[src/rtl/adc_snap_pkg.sv]
// adc_snap_pkg
// Shared definitions for the ADC snapshot capture controller: FSM state
// encoding, control/status register bit positions and the negative-offset
// clamp helper.
// Ports: none (package).
package adc_snap_pkg;

  typedef enum logic [2:0] {
    S_IDLE,
    S_PRE,
    S_WAIT,
    S_DELAY,
    S_CAPTURE,
    S_DONE
  } state_t;

  localparam int CTRL_ARM  = 0;
  localparam int CTRL_TRIG = 1;
  localparam int ST_DONE   = 31;
  localparam int ST_PRE    = 30;

  // Limit a negative offset to -(2**addr_w - 1) so the pre-window always
  // leaves room for at least the trigger sample itself.
  function automatic logic signed [31:0] clamp_offset(input logic signed [31:0] off,
                                                      input int addr_w);
    logic signed [31:0] lim;
    lim = 32'sd1 - (32'sd1 <<< addr_w);
    return (off < lim) ? lim : off;
  endfunction

endpackage

[src/rtl/adc_snap_capture_ctrl_if.sv]
// adc_snap_capture_ctrl_if
// Sample stream in and BRAM write port out, bundled for the capture controller.
// Ports:
//   din_valid, din              - ADC sample strobe and data
//   bram_addr, bram_data,
//   bram_we                     - registered BRAM write port
// Modports: master = controller side, slave = source/BRAM side.
interface adc_snap_capture_ctrl_if #(
  parameter int ADDR_W = 11,
  parameter int DATA_W = 32
);
  logic              din_valid;
  logic [DATA_W-1:0] din;
  logic [ADDR_W-1:0] bram_addr;
  logic [DATA_W-1:0] bram_data;
  logic              bram_we;

  modport master (input din_valid, din, output bram_addr, bram_data, bram_we);
  modport slave  (output din_valid, din, input bram_addr, bram_data, bram_we);
endinterface

[src/rtl/adc_snap_edge_det.sv]
// adc_snap_edge_det
// Rising-edge detector with a registered history bit. The history resets to 0,
// so an input already high when reset releases reads as an edge.
// Ports:
//   clk, rst (async, active-high), d - sampled level
//   rise                             - d high now, low on the previous clock
module adc_snap_edge_det (
  input  logic clk,
  input  logic rst,
  input  logic d,
  output logic rise
);
  logic d_q;

  always_ff @(posedge clk or posedge rst) begin
    if (rst) d_q <= 1'b0;
    else     d_q <= d;
  end

  assign rise = d & ~d_q;
endmodule

[src/rtl/adc_snap_capture_ctrl.sv]
// adc_snap_capture_ctrl
// Snapshot capture controller: arms from ctrl[0] rising, waits for a trigger
// (hardware trig or ctrl[1], qualified by din_valid), then fills a 2**ADDR_W
// word BRAM either after a post-trigger delay or around the trigger with a
// pre-trigger window (negative offset).
// Build option: define ADC_SNAP_PRETRIG_EN to enable the pre-trigger window;
// without it negative offsets behave as zero and status[30] reads 0.
// Ports:
//   user_clk, user_rst (async, active-high)
//   ctrl        - bit0 arm (edge), bit1 software trigger (level)
//   trig_offset - signed sample offset, latched on the arm edge
//   trig        - hardware trigger level
//   bus         - sample stream in / BRAM write port out (master modport)
//   status      - {done, pretrig_mode, 0..., words written[ADDR_W:0]}
//   trig_addr   - BRAM address of the trigger sample
//
//   state     | meaning
//   S_IDLE    | out of reset, nothing armed
//   S_PRE     | filling the circular pre-trigger window
//   S_WAIT    | armed, waiting for a trigger
//   S_DELAY   | counting post-trigger samples before writing
//   S_CAPTURE | writing the post-trigger part of the snapshot
//   S_DONE    | snapshot complete
module adc_snap_capture_ctrl
  import adc_snap_pkg::*;
#(
  parameter int ADDR_W = 11,
  parameter int DATA_W = 32
) (
  input  logic                    user_clk,
  input  logic                    user_rst,
  input  logic [31:0]             ctrl,
  input  logic [31:0]             trig_offset,
  input  logic                    trig,
  adc_snap_capture_ctrl_if.master bus,
  output logic [31:0]             status,
  output logic [ADDR_W-1:0]       trig_addr
);
  localparam logic [ADDR_W:0] DEPTH_W = {1'b1, {ADDR_W{1'b0}}};

  state_t              state;
  logic signed [31:0]  off_q;
  logic signed [31:0]  off_c;
  logic [31:0]         dly_cnt;
  logic [31:0]         dly_nxt;
  logic [ADDR_W-1:0]   wr_ptr;
  logic [ADDR_W-1:0]   cap_left;
  logic [ADDR_W:0]     wcnt;
  logic                done_q;
  logic                pre_q;
  logic [ADDR_W-1:0]   p_len;
  logic                arm_edge;
  logic                trig_evt;
  logic                wr_en;
  logic                unused_ctrl;

  assign unused_ctrl = ^ctrl[31:2];

  adc_snap_edge_det u_arm_edge (
    .clk  (user_clk),
    .rst  (user_rst),
    .d    (ctrl[CTRL_ARM]),
    .rise (arm_edge)
  );

  assign trig_evt = (trig | ctrl[CTRL_TRIG]) & bus.din_valid;
  assign dly_nxt  = dly_cnt + 32'd1;

`ifdef ADC_SNAP_PRETRIG_EN
  logic [ADDR_W-1:0]  pre_cnt;
  logic signed [31:0] off_neg;

  always_comb begin
    off_c   = clamp_offset($signed(trig_offset), ADDR_W);
    off_neg = -off_c;
  end
`else
  assign off_c = trig_offset[31] ? 32'sd0 : $signed(trig_offset);
  assign p_len = '0;
  assign pre_q = 1'b0;
`endif

  // Write decode; an arm edge suppresses any write in its own cycle.
  // WAIT and DELAY only run with wr_ptr at 0, so wr_ptr is always the address.
  always_comb begin
    wr_en = 1'b0;
    if (!arm_edge && bus.din_valid) begin
      case (state)
        S_PRE, S_CAPTURE: wr_en = 1'b1;
        S_WAIT:           wr_en = trig_evt && (off_q == '0);
        S_DELAY:          wr_en = (dly_nxt == $unsigned(off_q));
        default:          wr_en = 1'b0;
      endcase
    end
  end

  always_ff @(posedge user_clk or posedge user_rst) begin
    if (user_rst) begin
      state         <= S_IDLE;
      off_q         <= '0;
      dly_cnt       <= '0;
      wr_ptr        <= '0;
      cap_left      <= '0;
      wcnt          <= '0;
      done_q        <= 1'b0;
      trig_addr     <= '0;
      bus.bram_we   <= 1'b0;
      bus.bram_addr <= '0;
      bus.bram_data <= '0;
`ifdef ADC_SNAP_PRETRIG_EN
      pre_cnt       <= '0;
      p_len         <= '0;
      pre_q         <= 1'b0;
`endif
    end else begin
      bus.bram_we <= wr_en;
      if (wr_en) begin
        bus.bram_addr <= wr_ptr;
        bus.bram_data <= bus.din;
        wr_ptr        <= wr_ptr + 1'b1;
        if (wcnt != DEPTH_W) wcnt <= wcnt + 1'b1;
      end

      if (arm_edge) begin
        off_q     <= off_c;
        dly_cnt   <= '0;
        wr_ptr    <= '0;
        wcnt      <= '0;
        done_q    <= 1'b0;
        trig_addr <= '0;
`ifdef ADC_SNAP_PRETRIG_EN
        pre_cnt   <= '0;
        pre_q     <= off_c[31];
        p_len     <= off_c[31] ? off_neg[ADDR_W-1:0] : '0;
        state     <= off_c[31] ? S_PRE : S_WAIT;
`else
        state     <= S_WAIT;
`endif
      end else begin
        case (state)
`ifdef ADC_SNAP_PRETRIG_EN
          S_PRE: begin
            if (bus.din_valid) begin
              if (trig_evt && pre_cnt == p_len) begin
                trig_addr <= wr_ptr;
                // ~p_len = DEPTH-1-P post-trigger writes still to come
                cap_left  <= ~p_len;
                if (p_len == '1) begin
                  state  <= S_DONE;
                  done_q <= 1'b1;
                end else begin
                  state  <= S_CAPTURE;
                end
              end else if (pre_cnt != p_len) begin
                pre_cnt <= pre_cnt + 1'b1;
              end
            end
          end
`endif
          S_WAIT: begin
            if (trig_evt) begin
              if (off_q == '0) begin
                cap_left <= '1;
                state    <= S_CAPTURE;
              end else begin
                dly_cnt  <= '0;
                state    <= S_DELAY;
              end
            end
          end
          S_DELAY: begin
            if (bus.din_valid) begin
              if (wr_en) begin
                cap_left <= '1;
                state    <= S_CAPTURE;
              end else begin
                dly_cnt  <= dly_nxt;
              end
            end
          end
          S_CAPTURE: begin
            if (bus.din_valid) begin
              if (cap_left == ADDR_W'(1)) begin
                state  <= S_DONE;
                done_q <= 1'b1;
              end else begin
                cap_left <= cap_left - 1'b1;
              end
            end
          end
          default: ;
        endcase
      end
    end
  end

  always_comb begin
    status              = '0;
    status[ST_DONE]     = done_q;
    status[ST_PRE]      = pre_q;
    status[ADDR_W:0]    = wcnt;
  end

endmodule

[src/flat_wrapper.sv]
// flat-port wrapper written by rule: the top's interface ports become plain ports
module adc_snap_capture_ctrl_flat import adc_snap_pkg::*;
#(
  parameter int ADDR_W = 11,
  parameter int DATA_W = 32
)
  (user_clk, user_rst, ctrl, trig_offset, trig, status, trig_addr, bus_din_valid, bus_din, bus_bram_addr, bus_bram_data, bus_bram_we);
  adc_snap_capture_ctrl_if #(.ADDR_W(ADDR_W), .DATA_W(DATA_W)) bus_i ();
  input  logic user_clk;
  input  logic user_rst;
  input  logic [31:0] ctrl;
  input  logic [31:0] trig_offset;
  input  logic trig;
  output logic [31:0] status;
  output logic [ADDR_W-1:0] trig_addr;
  input wire logic [$bits(bus_i.din_valid)-1:0] bus_din_valid;
  input wire logic [$bits(bus_i.din)-1:0] bus_din;
  output wire logic [$bits(bus_i.bram_addr)-1:0] bus_bram_addr;
  output wire logic [$bits(bus_i.bram_data)-1:0] bus_bram_data;
  output wire logic [$bits(bus_i.bram_we)-1:0] bus_bram_we;
  assign bus_i.din_valid = bus_din_valid;
  assign bus_i.din = bus_din;
  assign bus_bram_addr = bus_i.bram_addr;
  assign bus_bram_data = bus_i.bram_data;
  assign bus_bram_we = bus_i.bram_we;
  adc_snap_capture_ctrl #(.ADDR_W(ADDR_W), .DATA_W(DATA_W)) u_core (.user_clk(user_clk), .user_rst(user_rst), .ctrl(ctrl), .trig_offset(trig_offset), .trig(trig), .bus(bus_i), .status(status), .trig_addr(trig_addr));
endmodule
[config.mk]
export PLATFORM = asap7
export DESIGN_NAME = adc_snap_capture_ctrl_flat
export DESIGN_NICKNAME = d
export VERILOG_FILES = /design/src/rtl/adc_snap_pkg.sv /design/src/rtl/adc_snap_capture_ctrl_if.sv /design/src/rtl/adc_snap_edge_det.sv /design/src/rtl/adc_snap_capture_ctrl.sv /design/src/flat_wrapper.sv
export SDC_FILE = /design/constraint.sdc
export NUM_CORES = 1
export LEC_CHECK = 0
export ABC_AREA = 0
export ABC_CLOCK_PERIOD_IN_PS = 870
export BUFFER_PORTS_ARGS = -buffer_cell BUFx2_ASAP7_75t_R
export CORE_ASPECT_RATIO = 0.6
export CORE_MARGIN = 1.2
export CORE_UTILIZATION = 25
export CORNER = TC
export DETAILED_ROUTE_END_ITERATION = 8
export PLACE_DENSITY = 0.46
export SKIP_CTS_REPAIR_TIMING = 1
export SYNTH_ARGS = -nofsm -noshare
export SYNTH_HDL_FRONTEND = slang
export SYNTH_HIERARCHICAL = 1
export SYNTH_MINIMUM_KEEP_SIZE = 0
export SYNTH_SLANG_ARGS = --single-unit
[constraint.sdc]
# times in ps, capacitances in fF
create_clock -name user_clk -period 870 [get_ports user_clk]
set_clock_uncertainty 15 [all_clocks]
set_input_delay 87 -clock user_clk [delete_from_list [all_inputs] [get_ports user_clk]]
set_output_delay 87 -clock user_clk [all_outputs]
set_load 1 [all_outputs]
==> results.yml, run 1 <==
outcome:
  status: "finished clean"
placement:
  gp_congestion: 0.567
  numPortBuffers: 126
  hpwl_um: 2440
  pre_cts_slack_ps: 161
global_route:
  grt_use_m3: 0.0988
  first_global_vias: 8585
  m2_usage: 0.170
  grt.overflow.total: 0
  grt.total_usage: 0.0643
  grtUsagem4: 0.0284
  gr-max-usage-layer: "M2"
  grt_pass1_wl_um: 5100
  grt_max_degree: 81
setup_path:
  required_ps: 914
  cp-end-kind: "flop"
  critPathKind: "reg2reg"
  cp-start-kind: "flop"
  critPathMaxFanout: 78
  worstPathArrival_ps: 762
timing:
  setup_slack_ps: 153
  fmax_mhz: 1390
  rsz0062_at_grt: "no"
  maxSlewViolCount: 0
  hold_viol: 0
  finalCriticalPeriod_ps: 717
  fin_setup_tns_ps: 0
  setup_viol: 0
  post-route-period-util: 0.825
  slew_headroom: 0.172
  tightest_slew_ps: 265
cells_and_area:
  area_growth_pct: 17.3
  drive_above_1_share: 0.305
  seq_area_um2: 55.3
  num-nets-final: 1287
  n_fill_cell: 2463
  multi_input_area_um2: 62.5
  final_cell_mix: "DFFASRHQNx1, TIEHIx1, INVx1"
  antenna_cells: 0
worst_hold_path:
  hold_class: "in2async"
job:
  maxCapViolations: 0
detailed_routing:
  drtIter0Drc: 243
  totalWireLength_um: 3450
  drc: 0
  dr.pass1.iters: 4
  postRouteAntennaNets: 0
  num_vias: 9771
  wl_per_cell_um: 2.53
  drt-vias-per-instance: 7.17
synthesis:
  synth_comb_area_leader: "compound AO/OA/AOI/OAI gates"
  yosysSeqAreaShare: 0.421
  syn_inst: 942
  synth_xor_area_frac: 0.0491
  synth_area_um2: 131
  synth-compound-area-share: 0.218
  yosysWarningCount: 34
  synthArstFlopShare: 1.00
  synthFlopType: "DFFASRHQNx1"
  synthAdderAreaFrac: 0
  synth.avg_cell_area_um2: 0.139
  postSynthRegisterBits: 146
  yosys.cell_types.count: 42
  synth-simple-area-share: 0.209
cts:
  numCtsBuffers: 17
  cts.sinks: 146
  cts_buffer_depth: 2
  cts_max_level: 4
  cts_tree: "built"
  clk_pin_slew_ps: 13
  clockRootBuffer: "BUFx8"
  clock_latency_ps: 81
die:
  die_x_um: 32.0
  fp.dieH_um: 20.2
  die_area_um2: 645
  rows: 65
  ioPinCount: 187
  initial_utilization: 0.253
  core_area_um2: 518
pwr:
  p_leak_uw: 0.109
  vdd_drop_max_v: 0.00174
  powerDensity_nw_per_um2: 4870
## state kept, by name, summed over array words and instances, names as in the netlist
register,count
u_core/cap_left,11
u_core/wcnt,12
u_core/state,3
u_core/bus.bram_data,32
u_core/bus.bram_addr,11
u_core/bus.bram_we,1
u_core/dly_cnt,32
u_core/u_arm_edge/d_q,1
u_core/done_q,1
u_core/wr_ptr,11
u_core/off_q,31
## critical path: stages, from the launching register on
cell         delay (ps)
DFFASRHQNx1          86
OR4x1                88
OR3x1                45
BUFx3                35
OR5x1                90
XOR2x2               44
OR4x1                36
OR4x1                42
OA21x2               28
BUFx3                66
OR4x1                66
AOI21x1              13
## final cells by class
| cell class | count | area share |
|---|---|---|
| Sequential cell | 146 | 0.359 |
| Inverter | 145 | 0.0415 |
| Tap cell | 163 | 0.0309 |
| Clock buffer | 22 | 0.0392 |
| Timing Repair Buffer | 137 | 0.0661 |
| Multi-Input combinational cell | 564 | 0.406 |
| Clock inverter | 10 | 0.00710 |
| Tie cell | 176 | 0.0500 |
## report_power, final
group / internal (uW) / switching, uW
Sequential: 212 / 24.7
Combinational: 126 / 139
Clock: 151 / 97.9
Total: 489 / 261
## cells in the mapped netlist, drive strengths merged, types with 22 or more instances
library cell / n / share of area
DFFASRHQN: 146 / 0.42
AND4: 25 / 0.019
NOR2: 32 / 0.021
OR4: 34 / 0.026
OR2: 46 / 0.031
AND2: 23 / 0.016
AND3: 26 / 0.017
INV: 145 / 0.048
AO21: 41 / 0.027
BUF: 84 / 0.053
OR3: 37 / 0.025
XNOR2: 26 / 0.032
OAI21: 29 / 0.026
AO22: 38 / 0.039
NAND2: 22 / 0.015
AOI21: 24 / 0.021
OA21: 57 / 0.044
## per-stage QoR
stage          hold WS, ps  total power [uW]  utilization  instance area (um^2)  cells
6_report              8.81               751        0.297                   154   1363
5_1_grt               2.99               782        0.297                   154   1363
4_1_cts              -15.5               758        0.297                   154   1361
3_5_place_dp          44.9               507        0.283                   147   1329
3_3_place_gp          43.3               506        0.283                   147   1329
2_1_floorplan         41.0               448            -                   139   1115
## worst paths after layout
check                                        start                       end  slack, ps  depth (start not counted)
min in group user_clk                      ctrl[0]     u_core/u_arm_edge/d_q         11                          2
max reg2reg                      u_core/dly_cnt[0]            u_core/wcnt[6]        153                         11
min reg2reg                u_core/bus.bram_addr[0]   u_core/bus.bram_addr[0]         44                          1
max                              u_core/dly_cnt[0]            u_core/wcnt[6]        153                         11
max in group asynchronous                 user_rst  u_core/bus.bram_data[19]        624                          4
min                                       user_rst     u_core/u_arm_edge/d_q          9                          3
## logic make-up after synthesis
logic type	after synthesis
AND/OR/NAND/NOR	281
other	3
buffers and inverters	229
flip-flops	146
XOR/XNOR	40
AO/OA/AOI/OAI	243
## per-layer routing
layer / vias up / routed length (um)
M3: 505 / 1350
M5: 0 / 168
M2: 5583 / 1610
M4: 151 / 314
M1: 3532 / -
M6: 0 / 0
M7: - / 0
(Power assumes the default switching activity.)
==> run 2: changes to the inputs <==
--- a/config.mk
+++ b/config.mk
@@ -5,8 +5,8 @@
 export SDC_FILE = /design/constraint.sdc
 export NUM_CORES = 1
 export LEC_CHECK = 0
-export ABC_AREA = 0
-export ABC_CLOCK_PERIOD_IN_PS = 870
+export ABC_AREA = 1
+export ABC_CLOCK_PERIOD_IN_PS = 710
 export BUFFER_PORTS_ARGS = -buffer_cell BUFx2_ASAP7_75t_R
 export CORE_ASPECT_RATIO = 0.6
 export CORE_MARGIN = 1.2
==> constraint.sdc (replaced) <==
# times in ps, capacitances in fF
create_clock -name user_clk -period 710 [get_ports user_clk]
set_clock_uncertainty 15 [all_clocks]
set_input_delay 71 -clock user_clk [delete_from_list [all_inputs] [get_ports user_clk]]
set_output_delay 71 -clock user_clk [all_outputs]
set_load 1 [all_outputs]
==> run 2 against run 1 <==
Die area up 4.5%. Worst setup slack lost 100 ps. Sequential share of layout area down 2.1 points. Area after synthesis rose by 5.0%.
==> results.yml, run 2 <==
global_route:
  gr-max-usage-layer: "M2"
  grt_max_degree: 75
  m2_usage: 0.160
  grt_use_m3: 0.0986
  grtUsagem4: 0.0200
  grt_pass1_wl_um: 5070
  grt.overflow.total: 0
  grt.total_usage: 0.0605
  first_global_vias: 8875
timing:
  rsz0062_at_grt: "no"
  hold_viol: 0
  post-route-period-util: 0.931
  fin_setup_tns_ps: 0
  setup_viol: 0
  tightest_slew_ps: 228
  slew_headroom: 0.288
  fmax_mhz: 1510
  setup_slack_ps: 49.2
  maxSlewViolCount: 0
  finalCriticalPeriod_ps: 661
detailed_routing:
  drt-m2-wl_um: 1650
  totalWireLength_um: 3350
  dr.pass1.iters: 4
  drt-vias-per-instance: 6.49
  drc: 0
  num_vias: 9919
  postRouteAntennaNets: 0
  dr_wl_m4_um: 172
  wl_m3_um: 1360
  drtIter0Drc: 156
  wl_per_cell_um: 2.19
placement:
  pre_cts_slack_ps: 52.5
  numPortBuffers: 126
  placed_area_um2: 154
  gp_congestion: 0.542
  hpwl_um: 2470
cts:
  cts_max_level: 4
  cts_buffer_depth: 2
  clockRootBuffer: "BUFx8"
  cts.sinks: 146
  cts_tree: "built"
  clock_latency_ps: 81
  clk_pin_slew_ps: 15
  numCtsBuffers: 17
setup_path:
  reg2reg_from: "u_core/dly_cnt[0]"
  path_delay_family: "simple AND/OR/NAND/NOR gates"
  reg2reg_to: "u_core/cap_left[7]"
  crit_path_frequent_cell: "NAND2x2"
  worstPathArrival_ps: 716
  cp_num_buf_inv: 1
  crit_start: "u_core/dly_cnt[0]"
  worst-r2r-setup-slack_ps: 49
  critPathMaxFanout: 15
  cpPeakStageDelay_ps: 95
  cp-start-kind: "flop"
  reg2regPathDepth: 17
  critPathKind: "reg2reg"
  cp-end-kind: "flop"
  critPathCapture: "u_core/cap_left[7]"
  crit_chain: "NOR2x2 > NAND2x2 > NOR2x2 > NAND2x2 > NOR2x2 > AO21x1 > AND2x2 > XOR2x2 > NOR2x1 > NAND2x1 > OAI21x1 > NAND2x2 > AOI21x1 > NAND2x2 > INVx1 > NAND2x1 > NAND2x1"
  required_ps: 765
  cpMaxStageDelayCell: "DFFASRHQNx1"
  path_depth: 17
synthesis:
  synthFlopType: "DFFASRHQNx1"
  synthTopCellsByArea: "DFFASRHQNx1, NOR2x1, NAND2x1, AO21x1, OAI21x1"
  synthArstFlopShare: 1.00
  yosysWarningCount: 34
  yosysSeqAreaShare: 0.401
  synth.top_cells.by_count: "INVx1, DFFASRHQNx1, NOR2x1"
  yosys.cell_types.count: 31
  postSynthRegisterBits: 146
  synth_area_um2: 138
  synth.largest_area_cell: "DFFASRHQNx1"
  synth.avg_cell_area_um2: 0.129
  syn_inst: 1071
  synth.most_common_cell: "INVx1"
  synth_top_area_share: 0.401
cells_and_area:
  drive_above_1_share: 0.216
  final_common_cell: "BUFx2"
  final_cell_mix: "BUFx2, INVx1, DFFASRHQNx1, TIEHIx1, NOR2x1"
  area_growth_pct: 18.5
  num-nets-final: 1451
  antenna_cells: 0
  top_regs: "u_core/bus.bram_data x32, u_core/dly_cnt x32, u_core/off_q x31"
  stdcell_area_um2: 163
outcome:
  status: "finished clean"
die:
  die_area_um2: 674
  fp.dieH_um: 20.6
  initial_utilization: 0.256
  ioPinCount: 187
  core_area_um2: 539
  die_x_um: 32.7
  rows: 66
pwr:
  finalPower_uw: 1010
  powerDensity_nw_per_um2: 6150
  vdd_drop_max_v: 0.00274
  p_leak_uw: 0.113
worst_hold_path:
  hold_class: "in2reg"
  holdPathStages: 3
job:
  maxCapViolations: 0
==> run 2: cell count changes in the layout (fill, tap and decap cells not counted), sizes merged, moves of 17 or more <==
cell   previous run  this run
NAND2            22       127
NOR2             32       136
AO21             41        96
AND3             26        72
OA21             57        12
OR2              46         2
OAI21            29        63
OR4              34         3
BUF             159       188
OR3              37        12
XNOR2            26         3
AO221            18         0
OA211            18         0
AND4             25         8
==> run 2: worst reg2reg max path, stage by stage (launching register included) <==
cell         delay [ps]
DFFASRHQNx1          95
NOR2x2               38
NAND2x2              50
NOR2x2               48
NAND2x2              41
NOR2x2               32
AO21x1               30
AND2x2               21
XOR2x2               34
NOR2x1               13
NAND2x1              14
OAI21x1              17
NAND2x2              25
AOI21x1              34
NAND2x2              62
INVx1                46
NAND2x1              24
NAND2x1              10
==> run 2: per-stage QoR <==
| stage | instances | util | hold WS (ps) |
|---|---|---|---|
| 2_1_floorplan | 1244 | - | 38.4 |
| 3_3_place_gp | 1463 | 0.286 | 49.6 |
| 3_5_place_dp | 1463 | 0.286 | 50.9 |
| 4_1_cts | 1494 | 0.299 | -27.2 |
| 5_1_grt | 1529 | 0.303 | 1.83 |
| 6_report | 1529 | 0.303 | 6.10 |
==> run 2: final cells by class <==
class	count	area [um^2]
clock buffers	20	5.79
clock inverters	11	0.962
fillers	2693	375
inverters	155	6.91
multi-input cells	687	69.4
flip-flops and latches	146	55.3
well taps	166	4.84
tie cells	176	7.70
repair buffers	168	12.5
==> run 2: how the worst min path moves through the flow <==
stage	end	startpoint	slack (ps)
6_report	u_core/bus.bram_data[28]	bus_din[28]	6
4_1_cts	u_core/u_arm_edge/d_q	user_rst	-27
5_1_grt	u_core/bus.bram_data[25]	bus_din[25]	2
3_5_place_dp	u_core/wr_ptr[10]	u_core/wr_ptr[10]	51
3_3_place_gp	u_core/wr_ptr[3]	u_core/wr_ptr[3]	50
2_1_floorplan	u_core/u_arm_edge/d_q	user_rst	38
==> run 2: cells by family (layout without fill, tap and decap cells) <==
kind of cell	Yosys count	count (layout)	synth area share
xor gates and xnor gates	25	25	0.0291
other	3	176	0.000952
buffers and inverters	235	354	0.0945
DFF	146	146	0.401
and+or+nand+nor	430	430	0.296
AOI/OAI and AO/OA	232	232	0.178
==> run 2: per-layer routing <==
metal | share of wire | vias to the layer above
M1 | - | 3779
M4 | 0.051 | 156
M3 | 0.41 | 402
M5 | 0.049 | 0
M7 | 0 | -
M6 | 0 | 0
M2 | 0.49 | 5582
==> run 2: where the power goes <==
group / switching, uW / internal, uW
combinational: 241 / 158
clock: 120 / 179
sequential: 37.8 / 269
total: 399 / 606
==> run 3: changes to the inputs <==
--- a/config.mk
+++ b/config.mk
@@ -17,6 +17,4 @@
 export SKIP_CTS_REPAIR_TIMING = 1
 export SYNTH_ARGS = -nofsm -noshare
 export SYNTH_HDL_FRONTEND = slang
-export SYNTH_HIERARCHICAL = 1
-export SYNTH_MINIMUM_KEEP_SIZE = 0
 export SYNTH_SLANG_ARGS = --single-unit
==> run 3 against run 2 <==
Utilization down 0.51 points. Flip-flop and latch count unchanged. Non-clock buffer count down 11. Final cell count up 7.3%. Via count up 8.0%. Critical path depth up 1. Sequential power about the same. Register-to-register slack worse by 12 ps. Die area up 7.4%. Critical path type unchanged. Critical endpoint is now u_core.wr_ptr[10].
==> results.yml, run 3 <==
global_route:
  grt.overflow.total: 0
  grt.total_usage: 0.0611
  grt_max_degree: 85
  first_global_vias: 9752
  grt_pass1_wl_um: 5480
cells_and_area:
  drive_above_1_share: 0.190
  antenna_cells: 0
  num-nets-final: 1555
  final_cell_mix: "INVx1, NAND2x1, DFFASRHQNx1, TIEHIx1, BUFx2"
  top_regs: "u_core.bus.bram_data x32, u_core.dly_cnt x32, u_core.off_q x31"
  final_common_cell: "INVx1"
  area_growth_pct: 17.3
  n_fill_cell: 2839
timing:
  maxSlewViolCount: 0
  fin_setup_tns_ps: 0
  rsz0062_at_grt: "no"
  hold_viol: 0
  finalCriticalPeriod_ps: 673
  tightest_slew_ps: 236
  slew_headroom: 0.264
  setup_slack_ps: 37.5
  setup_viol: 0
  post-route-period-util: 0.947
  fmax_mhz: 1490
synthesis:
  syn_inst: 1185
  synthArstFlopShare: 1.00
  synthTopCellsByArea: "DFFASRHQNx1, NAND2x1, OAI21x1, NOR2x1, INVx1"
  synth.most_common_cell: "INVx1"
  synth.avg_cell_area_um2: 0.126
  synth.top_cells.by_count: "INVx1, NAND2x1, DFFASRHQNx1"
  synth_top_area_share: 0.371
  synth.largest_area_cell: "DFFASRHQNx1"
  yosysSeqAreaShare: 0.371
  postSynthRegisterBits: 146
  yosys.cell_types.count: 33
  synth_area_um2: 149
  yosysWarningCount: 1
  synthFlopType: "DFFASRHQNx1"
worst_hold_path:
  holdPathStages: 3
  hold_class: "in2reg"
  hold_start: "trig_offset[24]"
  min_delay_worst_endpoint: "u_core.off_q[24]"
setup_path:
  reg2reg_to: "u_core.wr_ptr[10]"
  crit_path_frequent_cell: "NAND2x2"
  cp-start-kind: "flop"
  reg2regPathDepth: 18
  crit_chain: "NOR2x2 > NAND2x2 > NOR3x1 > NAND2x2 > NOR2x1 > INVx1 > NAND2x1 > XOR2x2 > NAND3x1 > INVx1 > NAND2x1 > OAI21x1 > NAND2x2 > BUFx10 > NAND2x2 > BUFx6f > NAND2x1 > OAI21x1"
  required_ps: 757
  cp-end-kind: "flop"
  cpMaxStageDelayCell: "DFFASRHQNx1"
  critPathKind: "reg2reg"
  worstPathArrival_ps: 720
  critPathMaxFanout: 65
  worst-r2r-setup-slack_ps: 37
  reg2reg_from: "u_core.dly_cnt[0]"
  cpPeakStageDelay_ps: 95
detailed_routing:
  wl_m3_um: 1590
  drtIter0Drc: 195
  drt-vias-per-instance: 6.53
  dr.pass1.iters: 3
  drc: 0
  drt-m2-wl_um: 1670
  totalWireLength_um: 3650
  dr_wl_m4_um: 252
  wl_per_cell_um: 2.22
  num_vias: 10700
  postRouteAntennaNets: 0
die:
  initial_utilization: 0.254
  die_area_um2: 723
  ioPinCount: 187
  fp.dieH_um: 21.3
  rows: 69
  core_area_um2: 587
  die_x_um: 33.9
placement:
  numPortBuffers: 126
  hpwl_um: 2700
  pre_cts_slack_ps: 72.4
  gp_congestion: 0.560
cts:
  clock_latency_ps: 90
  cts.sinks: 146
  clk_pin_slew_ps: 14
  clockRootBuffer: "BUFx8"
  cts_max_level: 4
  numCtsBuffers: 17
  cts_tree: "built"
  cts_buffer_depth: 2
outcome:
  status: "finished clean"
pwr:
  p_leak_uw: 0.124
  vdd_drop_max_v: 0.00241
  powerDensity_nw_per_um2: 5520
job:
  maxCapViolations: 0
==> run 3: cell type report <==
class                      count  area (um^2)  area share
clock inverter                12         1.79      0.0103
sequential                   146         55.3       0.316
clock buffer                  20         5.79      0.0331
multi-input combinational    763         78.6       0.449
tap                          173         5.04      0.0288
tie                          176         7.70      0.0440
timing repair buffer         157         12.1      0.0689
inverter                     194         8.56      0.0489
==> run 3: stage by stage <==
stage          total power (uW)  hold slack (ps)  instance area (um^2)  instances   util
6_report                    966             2.70                   175       1641  0.298
5_1_grt                    1010           0.0285                   175       1641  0.298
4_1_cts                     973            -29.7                   173       1622  0.296
3_5_place_dp                664             41.8                   166       1590  0.283
3_3_place_gp                664             42.3                   166       1590  0.283
2_1_floorplan               591             39.9                   157       1359      -
==> run 3: cells by family after synthesis <==
family,Yosys count,share of synthesized area
AND/OR/NAND/NOR,512,0.337
buffers and inverters,274,0.101
AO/OA/AOI/OAI,214,0.151
flip-flops,146,0.371
XOR/XNOR,37,0.0399
other,2,0.000587
==> run 3: critical path, delay by kind of cell (launching register included) <==
kind / cells / cell delay, ps
buf+inv: 4 / 94
flops: 1 / 95
xor+xnor: 1 / 37
simple gates: 11 / 317
compound gates: 2 / 30
==> run 3: power by group <==
part | switching, uW | internal, uW
sequential | 39.1 | 266
combinational | 214 | 141
clock | 124 | 182
==> run 3: how the worst max path moves through the flow <==
stage | cells past startpoint | from | slack, ps | endpoint
4_1_cts | 19 | u_core.dly_cnt[0] | 70 | u_core.wcnt[10]
5_1_grt | 19 | u_core.dly_cnt[0] | 19 | u_core.wr_ptr[6]
3_3_place_gp | 19 | u_core.dly_cnt[0] | 73 | u_core.wcnt[10]
3_5_place_dp | 19 | u_core.dly_cnt[0] | 72 | u_core.wcnt[10]
2_1_floorplan | 18 | u_core.dly_cnt[8] | 202 | u_core.dly_cnt[2]
6_report | 18 | u_core.dly_cnt[0] | 37 | u_core.wr_ptr[10]
==> run 3: layer usage <==
metal  vias to the layer above  GRT usage  part of all wire
M6                           0          0                 0
M3                         444      0.108              0.44
M5                           0     0.0166             0.037
M1                        4067          -                 -
M2                        6051      0.154              0.46
M4                         147     0.0219             0.069
M7                           -          0                 0
